--- src/rtl/toggle_cov_pkg.sv ---
// Shared definitions for the toggle-coverage monitor.
//   state_t      : sequencing states (warm-up, prime, active monitoring)
//   rise_idx()   : valid/map bit index of a rising edge on signal bit i
//   fall_idx()   : valid/map bit index of a falling edge on signal bit i
//   count_width(): width needed to hold 0..2*width distinct toggle points
package toggle_cov_pkg;

    typedef enum logic [1:0] {
        ST_WARMUP = 2'd0,
        ST_PRIME  = 2'd1,
        ST_ACTIVE = 2'd2
    } state_t;

    function automatic int rise_idx(input int i);
        return 2 * i;
    endfunction

    function automatic int fall_idx(input int i);
        return 2 * i + 1;
    endfunction

    function automatic int count_width(input int width);
        return $clog2(2 * width + 1);
    endfunction

endpackage

--- src/rtl/toggle_popcount.sv ---
// Combinational population count of the newly covered toggle points.
//   bits  : input  N   one bit per toggle point seen for the first time
//   count : output CW  number of set bits in 'bits'
module toggle_popcount #(
    parameter int N  = 22,
    parameter int CW = 5
) (
    input  logic [N-1:0]  bits,
    output logic [CW-1:0] count
);

    always_comb begin
        count = '0;
        for (int i = 0; i < N; i++) begin
            count = count + CW'(bits[i]);
        end
    end

endmodule

--- src/rtl/toggle_detect.sv ---
// Toggle-coverage monitor: records which rise/fall points of a signal bus
// have been observed and emits one-cycle pulses for detected toggles.
//   clock       : input  1          rising-edge clock
//   reset       : input  1          asynchronous active-low reset
//   en          : input  1          detection enable
//   clear       : input  1          synchronous clear of map and count
//   sig         : input  WIDTH      monitored bus
//   valid       : output 2*WIDTH    toggle pulses (2i = rise, 2i+1 = fall)
//   cover_count : output CW         number of distinct toggle points seen
//   all_covered : output 1          every toggle point has been seen
module toggle_detect
    import toggle_cov_pkg::*;
#(
    parameter int WIDTH  = 11,
    parameter int WARMUP = 2,
    parameter int ONCE   = 1
) (
    input  logic                                 clock,
    input  logic                                 reset,
    input  logic                                 en,
    input  logic                                 clear,
    input  logic [WIDTH-1:0]                     sig,
    output logic [2*WIDTH-1:0]                   valid,
    output logic [count_width(WIDTH)-1:0]        cover_count,
    output logic                                 all_covered
);

    localparam int     NP        = 2 * WIDTH;
    localparam int     CW        = count_width(WIDTH);
    localparam int     WCW       = (WARMUP > 1) ? $clog2(WARMUP) : 1;
    localparam state_t RST_STATE = (WARMUP > 0) ? ST_WARMUP : ST_PRIME;

    state_t             state_reg, state_next;
    logic [WCW-1:0]     warm_cnt_reg, warm_cnt_next;
    logic [WIDTH-1:0]   prev_reg;
    logic [NP-1:0]      map_reg;
    logic [NP-1:0]      valid_reg;
    logic [CW-1:0]      count_reg;
    logic               all_cov_reg;

    logic               detect_en;
    logic [NP-1:0]      det;
    logic [NP-1:0]      new_pts;
    logic [CW-1:0]      new_cnt;

    // Toggles coinciding with clear are dropped entirely, so clear gates
    // detection just like en does.
    assign detect_en = (state_reg == ST_ACTIVE) && en && !clear;

    for (genvar gi = 0; gi < WIDTH; gi++) begin : g_det
        assign det[rise_idx(gi)] = detect_en & ~prev_reg[gi] &  sig[gi];
        assign det[fall_idx(gi)] = detect_en &  prev_reg[gi] & ~sig[gi];
    end

    // Points not yet in the map; only these move the count, which is
    // why the count can never exceed NP.
    assign new_pts = det & ~map_reg;

    toggle_popcount #(
        .N  (NP),
        .CW (CW)
    ) u_popcount (
        .bits  (new_pts),
        .count (new_cnt)
    );

    always_comb begin
        state_next    = state_reg;
        warm_cnt_next = warm_cnt_reg;
        case (state_reg)
            ST_WARMUP: begin
                warm_cnt_next = warm_cnt_reg + 1'b1;
                if (int'(warm_cnt_reg) == WARMUP - 1) begin
                    state_next = ST_PRIME;
                end
            end
            ST_PRIME:  state_next = ST_ACTIVE;
            ST_ACTIVE: state_next = ST_ACTIVE;
            default:   state_next = RST_STATE;
        endcase
    end

    always_ff @(posedge clock or negedge reset) begin
        if (!reset) begin
            state_reg    <= RST_STATE;
            warm_cnt_reg <= '0;
            prev_reg     <= '0;
            map_reg      <= '0;
            valid_reg    <= '0;
            count_reg    <= '0;
            all_cov_reg  <= 1'b0;
        end else begin
            state_reg    <= state_next;
            warm_cnt_reg <= warm_cnt_next;
            // prev keeps following sig even while disabled or clearing, so
            // edges that happen then are never reported afterwards.
            if (state_reg != ST_WARMUP) begin
                prev_reg <= sig;
            end
            if (clear) begin
                map_reg     <= '0;
                valid_reg   <= '0;
                count_reg   <= '0;
                all_cov_reg <= 1'b0;
            end else begin
                map_reg     <= map_reg | new_pts;
                valid_reg   <= (ONCE != 0) ? new_pts : det;
                count_reg   <= count_reg + new_cnt;
                all_cov_reg <= &(map_reg | new_pts);
            end
        end
    end

    assign valid       = valid_reg;
    assign cover_count = count_reg;
    assign all_covered = all_cov_reg;

endmodule

--- config.mk ---
export PLATFORM = ihp-sg13g2
export DESIGN_NAME = toggle_detect
export DESIGN_NICKNAME = d
export VERILOG_FILES = /design/src/rtl/toggle_cov_pkg.sv /design/src/rtl/toggle_popcount.sv /design/src/rtl/toggle_detect.sv
export SDC_FILE = /design/constraint.sdc
export NUM_CORES = 1
export LEC_CHECK = 0
export BUFFER_PORTS_ARGS = -buffer_cell sg13g2_buf_1
export CORE_ASPECT_RATIO = 0.5
export CORE_MARGIN = 20
export CORE_UTILIZATION = 48
export CTS_CLUSTER_SIZE = 8
export DETAILED_ROUTE_END_ITERATION = 12
export GPL_TIMING_DRIVEN = 1
export PLACE_DENSITY_LB_ADDON = 0.12
export SYNTH_ARGS = -nofsm -noshare
export SYNTH_HDL_FRONTEND = slang
export SYNTH_SLANG_ARGS = --single-unit
--- constraint.sdc ---
create_clock -name clock -period 4.6 [get_ports clock]
set_clock_uncertainty 0.05 [all_clocks]
set_input_delay 0.23 -clock clock [delete_from_list [all_inputs] [get_ports clock]]
set_output_delay 0.23 -clock clock [all_outputs]
set_load 0.005 [all_outputs]
--- ihp-sg13g2_excerpts/config.mk ---
# From ihp-sg13g2/config.mk (excerpt)
# A value set with ?= is a default, which the design's own settings replace.
export DONT_USE_CELLS += \
sg13g2_lgcp_1 \
sg13g2_sighold \
sg13g2_slgcp_1 \
sg13g2_dfrbp_2
export IO_PLACER_V ?= Metal2
export IO_PLACER_H ?= Metal3
export CORE_MARGIN ?= 17.5
export PLACE_DENSITY ?= 0.65
export MIN_ROUTING_LAYER    ?= Metal2
export MAX_ROUTING_LAYER    ?= Metal5
--- ihp-sg13g2_excerpts/tech.lef ---
# From ihp-sg13g2/lef/sg13g2_tech.lef (excerpt)
LAYER Metal1
  TYPE ROUTING ;
  DIRECTION HORIZONTAL ;
  PITCH 0.42 ;
  WIDTH 0.16 ;
END Metal1
LAYER Metal2
  TYPE ROUTING ;
  DIRECTION VERTICAL ;
  PITCH 0.48 ;
  WIDTH 0.20 ;
END Metal2
LAYER Metal3
  TYPE ROUTING ;
  DIRECTION HORIZONTAL ;
  PITCH 0.42 ;
  WIDTH 0.20 ;
END Metal3
LAYER Metal4
  TYPE ROUTING ;
  DIRECTION VERTICAL ;
  PITCH 0.48 ;
  WIDTH 0.20 ;
END Metal4
LAYER Metal5
  TYPE ROUTING ;
  DIRECTION HORIZONTAL ;
  PITCH 0.42 ;
  WIDTH 0.20 ;
END Metal5
# From ihp-sg13g2/lef/sg13g2_stdcell.lef (excerpt)
SITE CoreSite
  CLASS CORE ;
  SIZE 0.48 BY 3.78 ;
END CoreSite
--- ihp-sg13g2_excerpts/setRC.tcl ---
# From ihp-sg13g2/setRC.tcl (excerpt)
# Resistance in kohm and capacitance in pF, per um of wire. Final timing uses extracted values instead.
set_layer_rc -layer Metal2 -resistance 2.53519E-03 -capacitance 1.69121E-04
set_layer_rc -layer Metal3 -resistance 1.54329E-03 -capacitance 1.82832E-04
set_layer_rc -layer Metal4 -resistance 6.31424E-04 -capacitance 1.66454E-04
set_layer_rc -layer Metal5 -resistance 6.84051E-04 -capacitance 8.57431E-05
set_wire_rc -signal -resistance 2.07259E-03 -capacitance 1.73072E-04
set_wire_rc -clock -resistance 2.48603E-03 -capacitance 1.44812E-04
--- ihp-sg13g2_excerpts/cells.lib ---
/* Parts of the Liberty data used for synthesis and timing (excerpt, values as in the source).
   Cells: for some kinds of gate, the type with the most instances after synthesis. It also covers
   part of the worst setup path after layout. Delay tables are given for some arcs of that path, cut
   to the rows and columns near its slews and loads. Where several tables fit an arc's edges, the
   slowest sets its delay; tables that set no delay on this path are left out. Further tables are
   examples, with their first few index points only. Other cells, attributes and tables are omitted.
   */
/* ihp-sg13g2/lib/sg13g2_stdcell_typ_1p20V_25C.lib */
library (sg13g2_stdcell_typ_1p20V_25C) {
  delay_model : table_lookup;
  capacitive_load_unit (1,pf);
  leakage_power_unit : "1pW";
  time_unit : "1ns";
  voltage_unit : "1V";
  nom_temperature : 25;
  nom_voltage : 1.2;
  operating_conditions (sg13g2_stdcell_typ_1p20V_25C) {
    process : 1;
    temperature : 25;
    voltage : 1.2;
  }
  lu_table_template (TIMING_DELAY_7x7ds1) {
    variable_1 : input_net_transition;
    variable_2 : total_output_net_capacitance;
  }
  power_lut_template (passive_POWER_7x1ds1) {
    variable_1 : input_transition_time;
  }
  cell (sg13g2_a22oi_1) {
    area : 10.8486;
    pin (Y) {
      direction : "output";
      function : "!((A1*A2)+(B1*B2))";
      timing () {
        related_pin : "B1";
        timing_sense : negative_unate;
        timing_type : combinational;
        when : "(A1 * !A2)";
        cell_rise (TIMING_DELAY_7x7ds1) {
          index_1 ("0.0186, 0.0966, 0.174");
          index_2 ("0.001, 0.0234");
          values ( \
            "0.0570122, 0.189285", \
            "0.0875936, 0.225227", \
            "0.108453, 0.259634" \
          );
        }
      }
    }
    pin (A1) {
      direction : "input";
      capacitance : 0.00310361;
    }
    pin (A2) {
      direction : "input";
      capacitance : 0.00309569;
    }
    pin (B1) {
      direction : "input";
      capacitance : 0.00303787;
    }
    pin (B2) {
      direction : "input";
      capacitance : 0.00301539;
    }
  }
  cell (sg13g2_dfrbpq_1) {
    area : 48.9888;
    cell_leakage_power : 510.516;
    pin (Q) {
      direction : "output";
      function : "IQ";
      timing () {
        related_pin : "CLK";
        timing_sense : non_unate;
        timing_type : rising_edge;
        cell_rise (TIMING_DELAY_7x7ds1) {
          index_1 ("0.0186, 0.0966, 0.174");
          index_2 ("0.001, 0.0234");
          values ( \
            "0.156312, 0.221556", \
            "0.193883, 0.259702", \
            "0.219552, 0.28525" \
          );
        }
      }
    }
    pin (CLK) {
      direction : "input";
      capacitance : 0.00276968;
      internal_power () {
        rise_power (passive_POWER_7x1ds1) {
          index_1 ("0.0186, 0.0966, 0.174");
          values ( \
            "0.0110468, 0.0106605, 0.0106869" \
          );
        }
      }
    }
    pin (D) {
      direction : "input";
      capacitance : 0.00141962;
    }
    pin (RESET_B) {
      direction : "input";
      capacitance : 0.00508666;
    }
    ff (IQ,IQN) {
      clear : "RESET_B'";
      clocked_on : "CLK";
      next_state : "D";
    }
  }
  cell (sg13g2_mux2_1) {
    area : 18.144;
    pin (X) {
      direction : "output";
      function : "(!S*A0)+(S*A1)";
      timing () {
        related_pin : "S";
        timing_sense : negative_unate;
        timing_type : combinational;
        when : "(A0 * !A1)";
        cell_fall (TIMING_DELAY_7x7ds1) {
          index_1 ("0.0186, 0.0966, 0.174");
          index_2 ("0.001, 0.0234");
          values ( \
            "0.138607, 0.204684", \
            "0.171992, 0.237997", \
            "0.193266, 0.259153" \
          );
        }
      }
    }
    pin (A0) {
      direction : "input";
      capacitance : 0.00278055;
    }
    pin (A1) {
      direction : "input";
      capacitance : 0.00288461;
    }
    pin (S) {
      direction : "input";
      capacitance : 0.00505031;
    }
  }
  cell (sg13g2_nand3b_1) {
    area : 12.7008;
    pin (Y) {
      direction : "output";
      function : "!(!A_N*B*C)";
      timing () {
        related_pin : "A_N";
        timing_sense : positive_unate;
        timing_type : combinational;
        cell_rise (TIMING_DELAY_7x7ds1) {
          index_1 ("0.174, 0.3294, 0.6408");
          index_2 ("0.001, 0.0234");
          values ( \
            "0.109583, 0.17525", \
            "0.139806, 0.207043", \
            "0.180736, 0.252942" \
          );
        }
      }
    }
    pin (A_N) {
      direction : "input";
      capacitance : 0.00222256;
    }
    pin (B) {
      direction : "input";
      capacitance : 0.00297309;
    }
    pin (C) {
      direction : "input";
      capacitance : 0.00298984;
    }
  }
  cell (sg13g2_nor2_1) {
    area : 7.2576;
    cell_leakage_power : 82.9235;
    pin (Y) {
      direction : "output";
      function : "!(A+B)";
    }
    pin (A) {
      direction : "input";
      capacitance : 0.00304068;
    }
    pin (B) {
      direction : "input";
      capacitance : 0.00291906;
    }
  }
  cell (sg13g2_xnor2_1) {
    area : 14.5152;
    cell_leakage_power : 194.767;
    pin (Y) {
      direction : "output";
      function : "!(A^B)";
      timing () {
        related_pin : "A";
        timing_sense : non_unate;
        timing_type : combinational;
        cell_rise (TIMING_DELAY_7x7ds1) {
          index_1 ("0.0186, 0.0966, 0.174");
          index_2 ("0.001, 0.0234");
          values ( \
            "0.0543961, 0.186415", \
            "0.0819378, 0.218583", \
            "0.0990472, 0.246367" \
          );
        }
      }
    }
    pin (A) {
      direction : "input";
      capacitance : 0.00562179;
    }
    pin (B) {
      direction : "input";
      capacitance : 0.00508831;
    }
  }
}
The excerpt's cells in the synthesized netlist.
Instances and area: nor2_1 (count 80, area 580.6 sq um); dfrbpq_1 (count 64, area 3135.3 sq um); xnor2_1 (count 33, area 479.0 sq um); a22oi_1 (count 6, area 65.1 sq um); nand3b_1 (count 4, area 50.8 sq um); mux2_1 (count 2, area 36.3 sq um); types not in the excerpt (30) (count 241, area 2427.7 sq um); all cells (count 430, area 6774.7 sq um).

Cell delays on the worst setup path of the routed design. With extracted wires. A load is pins plus wire; the timer also models wire resistance, so a delay can differ from the table's value at that load.

Kind: reg-to-reg. Launch clock arrival: 0.2940 ns.

Arcs: dfrbpq_1 (arc CLK to Q, transitions rise to rise, input wire delay 0.0000 ns, input slew 0.0262 ns, fanout 3, output load 0.0123 pF, arc delay 0.1928 ns, arrival at the output 0.4869 ns); nor2b_2 (arc B_N to Y, transitions rise to rise, input wire delay 0.0001 ns, input slew 0.0588 ns, fanout 2, output load 0.0090 pF, arc delay 0.1217 ns, arrival at the output 0.6086 ns); and2_2 (arc B to X, transitions rise to rise, input wire delay 0.0000 ns, input slew 0.0571 ns, fanout 4, output load 0.0210 pF, arc delay 0.1370 ns, arrival at the output 0.7457 ns); xnor2_1 (arc A to Y, transitions rise to rise, input wire delay 0.0002 ns, input slew 0.0595 ns, fanout 2, output load 0.0122 pF, arc delay 0.1359 ns, arrival at the output 0.8818 ns); xor2_1 (arc B to X, transitions rise to rise, input wire delay 0.0001 ns, input slew 0.1376 ns, fanout 4, output load 0.0242 pF, arc delay 0.2524 ns, arrival at the output 1.1344 ns); xnor2_1 (arc A to Y, transitions rise to fall, input wire delay 0.0004 ns, input slew 0.2232 ns, fanout 4, output load 0.0216 pF, arc delay 0.2190 ns, arrival at the output 1.3537 ns); a22oi_1 (arc B1 to Y, transitions fall to rise, input wire delay 0.0002 ns, input slew 0.1639 ns, fanout 4, output load 0.0232 pF, arc delay 0.2536 ns, arrival at the output 1.6075 ns); nand2_2 (arc A to Y, transitions rise to fall, input wire delay 0.0003 ns, input slew 0.2320 ns, fanout 2, output load 0.0114 pF, arc delay 0.1028 ns, arrival at the output 1.7106 ns); a22oi_1 (arc B2 to Y, transitions fall to rise, input wire delay 0.0002 ns, input slew 0.0764 ns, fanout 2, output load 0.0152 pF, arc delay 0.1567 ns, arrival at the output 1.8674 ns); mux2_1 (arc S to X, transitions rise to fall, input wire delay 0.0002 ns, input slew 0.1614 ns, fanout 1, output load 0.0057 pF, arc delay 0.2036 ns, arrival at the output 2.0712 ns); xnor2_1 (arc B to Y, transitions fall to fall, input wire delay 0.0000 ns, input slew 0.0437 ns, fanout 4, output load 0.0197 pF, arc delay 0.1588 ns, arrival at the output 2.2301 ns); a221oi_1 (arc B1 to Y, transitions fall to rise, input wire delay 0.0002 ns, input slew 0.1325 ns, fanout 6, output load 0.0223 pF, arc delay 0.3277 ns, arrival at the output 2.5580 ns); nand3b_1 (arc A_N to Y, transitions rise to rise, input wire delay 0.0002 ns, input slew 0.3329 ns, fanout 1, output load 0.0047 pF, arc delay 0.1513 ns, arrival at the output 2.7095 ns); a21o_1 (arc A1 to X, transitions rise to rise, input wire delay 0.0001 ns, input slew 0.0596 ns, fanout 1, output load 0.0040 pF, arc delay 0.1092 ns, arrival at the output 2.8188 ns); nand4_1 (arc A to Y, transitions rise to fall, input wire delay 0.0000 ns, input slew 0.0328 ns, fanout 1, output load 0.0033 pF, arc delay 0.0804 ns, arrival at the output 2.8992 ns).

Arrival: 2.8992 ns. Data required time: 4.7066 ns. Slack: 1.8073 ns.

==> impl_metrics.toml <==
[power_and_ir_drop]
p_leak_uw = 0.383
ir_drop_uv = 5390
powerDensity_nw_per_um2 = 234

[timing]
fin_crit_sh = 0.607
fin_crit_ns = 2.79
max_freq_mhz = 358
final-setup-viol-count = 0
hold_violations = 0
slew_violations = 0
worstMarginPinSlew_ns = 0.554
postLayoutSetupSlackWorst_ns = 1.81
drv_fanout = 1
rsz0062_at_grt = "false"
fin_tns_setup_ns = 0
maxSlewHeadroom = 0.779

[cts]
cts_buffers = 17
cts_resized = 0
clock_sinks = 64
clkTransAtPathRegs_ns = 0.03
cts.htree.levels = 4
cts_setup_buffers = 0
cts_tree = "built"
cts-hold-fix-buffers = 0
cts_buffer_depth = 2
root_buffer = "buf_8"
insertion_delay_ns = 0.29

[logic_synthesis]
syn_avg_cell_area_sq_um = 15.8
seq_area_frac_synth = 0.463
syn_area_sq_um = 6770
ys_types = 36
ys_ff_latch = 64
synth_cells = 430
yosysWarnings = 1
synth_nets = 445

[critical_path]
critPathSlowestCell = "a221oi_1"
crit_arrival_ns = 2.90
endpoint_kind = "flip-flop"
startpoint = "prev_reg[6]$_DFFE_PN0P_"
critPathBufInv = 0
critPathKind = "reg2reg"
crit_chain = "nor2b_2 > and2_2 > xnor2_1 > xor2_1 > xnor2_1 > a22oi_1 > nand2_2 > a22oi_1 > mux2_1 > xnor2_1 > a221oi_1 > nand3b_1 > a21o_1 > nand4_1"
slowest_delay_ns = 0.33
crit_path_frequent_cell = "xnor2_1"
r2r_start = "prev_reg[6]$_DFFE_PN0P_"
worst-endpoint-required_ns = 4.71
crit_family = "compound AO/OA/AOI/OAI gates"
crit_path_start_kind = "flip-flop"
worstPathMaxFanout = 6

[floorplanning]
die-area_sq_um = 25800
coreArea_sq_um = 13300
start_util = 0.509
num_tap_cells = 0
die_h_microns = 124
io_pins = 43
core.rowCount = 21
chipWidth_microns = 208

[grt]
grt_max_degree = 17
grt_pass1_wl_microns = 21700
grt_pass1_vias = 3390
antenna_found_initial = 0
grt_overflow = 0
grtUsageTotal = 0.0730

[placed_design]
dp.final_hpwl_microns = 10900
place_ws_ns = 1.70
io_buffers = 42
place.gp.congestion = 0.518

[layout]
syn2layout_area_growth_pct = 15.9
multi_input_area_sq_um = 3380
drive_above_1_share = 0.0665
n_antenna_cell = 0
ff_latch_area_sq_um = 3140
fin_nets = 513
nFillCells = 727

[routing]
drc = 0
first_pass_iters = 4
antenna_left = 0
totalWireLength_microns = 13500
wire_per_inst_microns = 27.1
route.vias.total = 3180
drt_iter0_drc = 159
viasPerCell = 6.41

[run_status]
status = "finished with violations"
violations = "max-fanout violations"

[run]
drv_cap = 0

[min_path]
hold_class = "in2reg"
hp-start = "sig[5]"
-- layout by cell type, fill, tap and decap left out --
cell type  count
a221oi_1      13
nand4_1        6
mux2_1         2
and4_1         2
xor2_1        16
nor3_1        11
nor3_2         3
inv_1         20
nor4_2         4
nand3b_1       4
xnor2_1       33
nor2b_1        6
and2_1        19
a21o_2         1
a21oi_2        4
nor4_1        12
buf_1         66
nand2b_1      11
buf_8          1
or4_1          3
and3_1         1
nand2_1       28
a21oi_1       13
dfrbpq_1      64
nor2_1        80
nor2b_2        2
buf_16        16
and2_2         1
o21ai_1       31
nand3_1        2
a22oi_1        6
nand2_2        1
or3_1          6
a21o_1         4
or2_1          4
-- worst paths after layout --
check | slack (ns) | endpoint | depth (start not counted)
worst min-delay path | 0.09 | valid[11]$_DFF_PN0_ | 2
min in group asynchronous | 0.13 | map_reg[10]$_DFF_PN0_ | 1
worst max-delay path | 1.81 | cover_count[4]$_DFF_PN0_ | 14
worst max register to register | 1.81 | cover_count[4]$_DFF_PN0_ | 14
worst min register to register | 0.24 | valid[0]$_DFF_PN0_ | 1
max in group asynchronous | 3.37 | cover_count[2]$_DFF_PN0_ | 5
-- cell usage after synthesis --
| cell | n | area (sq um) |
|---|---|---|
| or3_1 | 6 | 76.2 |
| buf_1 | 13 | 94.3 |
| nor2b_2 | 2 | 25.4 |
| and3_1 | 1 | 12.7 |
| xor2_1 | 16 | 232 |
| a21oi_2 | 4 | 58.1 |
| or2_1 | 4 | 36.3 |
| a21o_1 | 4 | 50.8 |
| nor3_2 | 3 | 49.0 |
| nand4_1 | 6 | 65.3 |
| buf_8 | 1 | 23.6 |
| nor3_1 | 11 | 99.8 |
| buf_4 | 1 | 14.5 |
| nor4_1 | 12 | 131 |
| a22oi_1 | 6 | 65.1 |
| o21ai_1 | 31 | 281 |
| buf_2 | 2 | 18.1 |
| nand2_2 | 1 | 10.9 |
| a21o_2 | 1 | 14.5 |
| nor4_2 | 4 | 87.1 |
| xnor2_1 | 33 | 479 |
| nand3_1 | 2 | 18.1 |
| a221oi_1 | 13 | 189 |
| inv_1 | 20 | 109 |
| and4_1 | 2 | 29.0 |
| a21oi_1 | 13 | 118 |
| nand3b_1 | 4 | 50.8 |
| nor2b_1 | 6 | 54.4 |
| nand2b_1 | 11 | 99.8 |
| and2_2 | 1 | 10.9 |
| dfrbpq_1 | 64 | 3140 |
| or4_1 | 3 | 43.5 |
| mux2_1 | 2 | 36.3 |
| and2_1 | 19 | 172 |
| nor2_1 | 80 | 581 |
| nand2_1 | 28 | 203 |
-- cells by family (layout without fill, tap and decap cells) --
group / after synthesis / count (layout) / synth area share
and+or+nand+nor: 206 / 206 / 0.274
AOI/OAI and AO/OA: 72 / 72 / 0.115
DFF: 64 / 64 / 0.463
xor gates and xnor gates: 49 / 49 / 0.105
buffers and inverters: 37 / 103 / 0.0383
muxes: 2 / 2 / 0.00536
-- layer usage --
metal	GRT usage	vias up	wire length, microns
Metal5	0	-	0
Metal4	0.000171	0	254
Metal3	0.133	53	6610
Metal2	0.161	1473	6600
Metal1	-	1654	-
-- per-stage QoR --
stage               area (sq um)   util  hold WS (ns)  std cells  power [uW]
floorplan                   6770      -         0.205        430        1050
detailed placement          7100  0.534         0.230        479        1130
finish                      7850  0.591        0.0869        496        1840
CTS                         7850  0.591        0.0702        496        1840
global route                7850  0.591        0.0899        496        1910
global placement            7100  0.534         0.218        479        1120
-- power by group --
group / internal (uW) / switching, uW / total (uW)
Combinational: 125 / 201 / 326
Clock: 519 / 191 / 711
Sequential: 786 / 15.1 / 801
Total: 1430 / 407 / 1840
-- final cells by class --
class                           count  area share
Sequential cell                    64       0.399
Timing Repair Buffer               66      0.0610
Inverter                           20      0.0139
Multi-Input combinational cell    329       0.430
Clock buffer                       17      0.0954
Power figures use the tool's default switching activity.
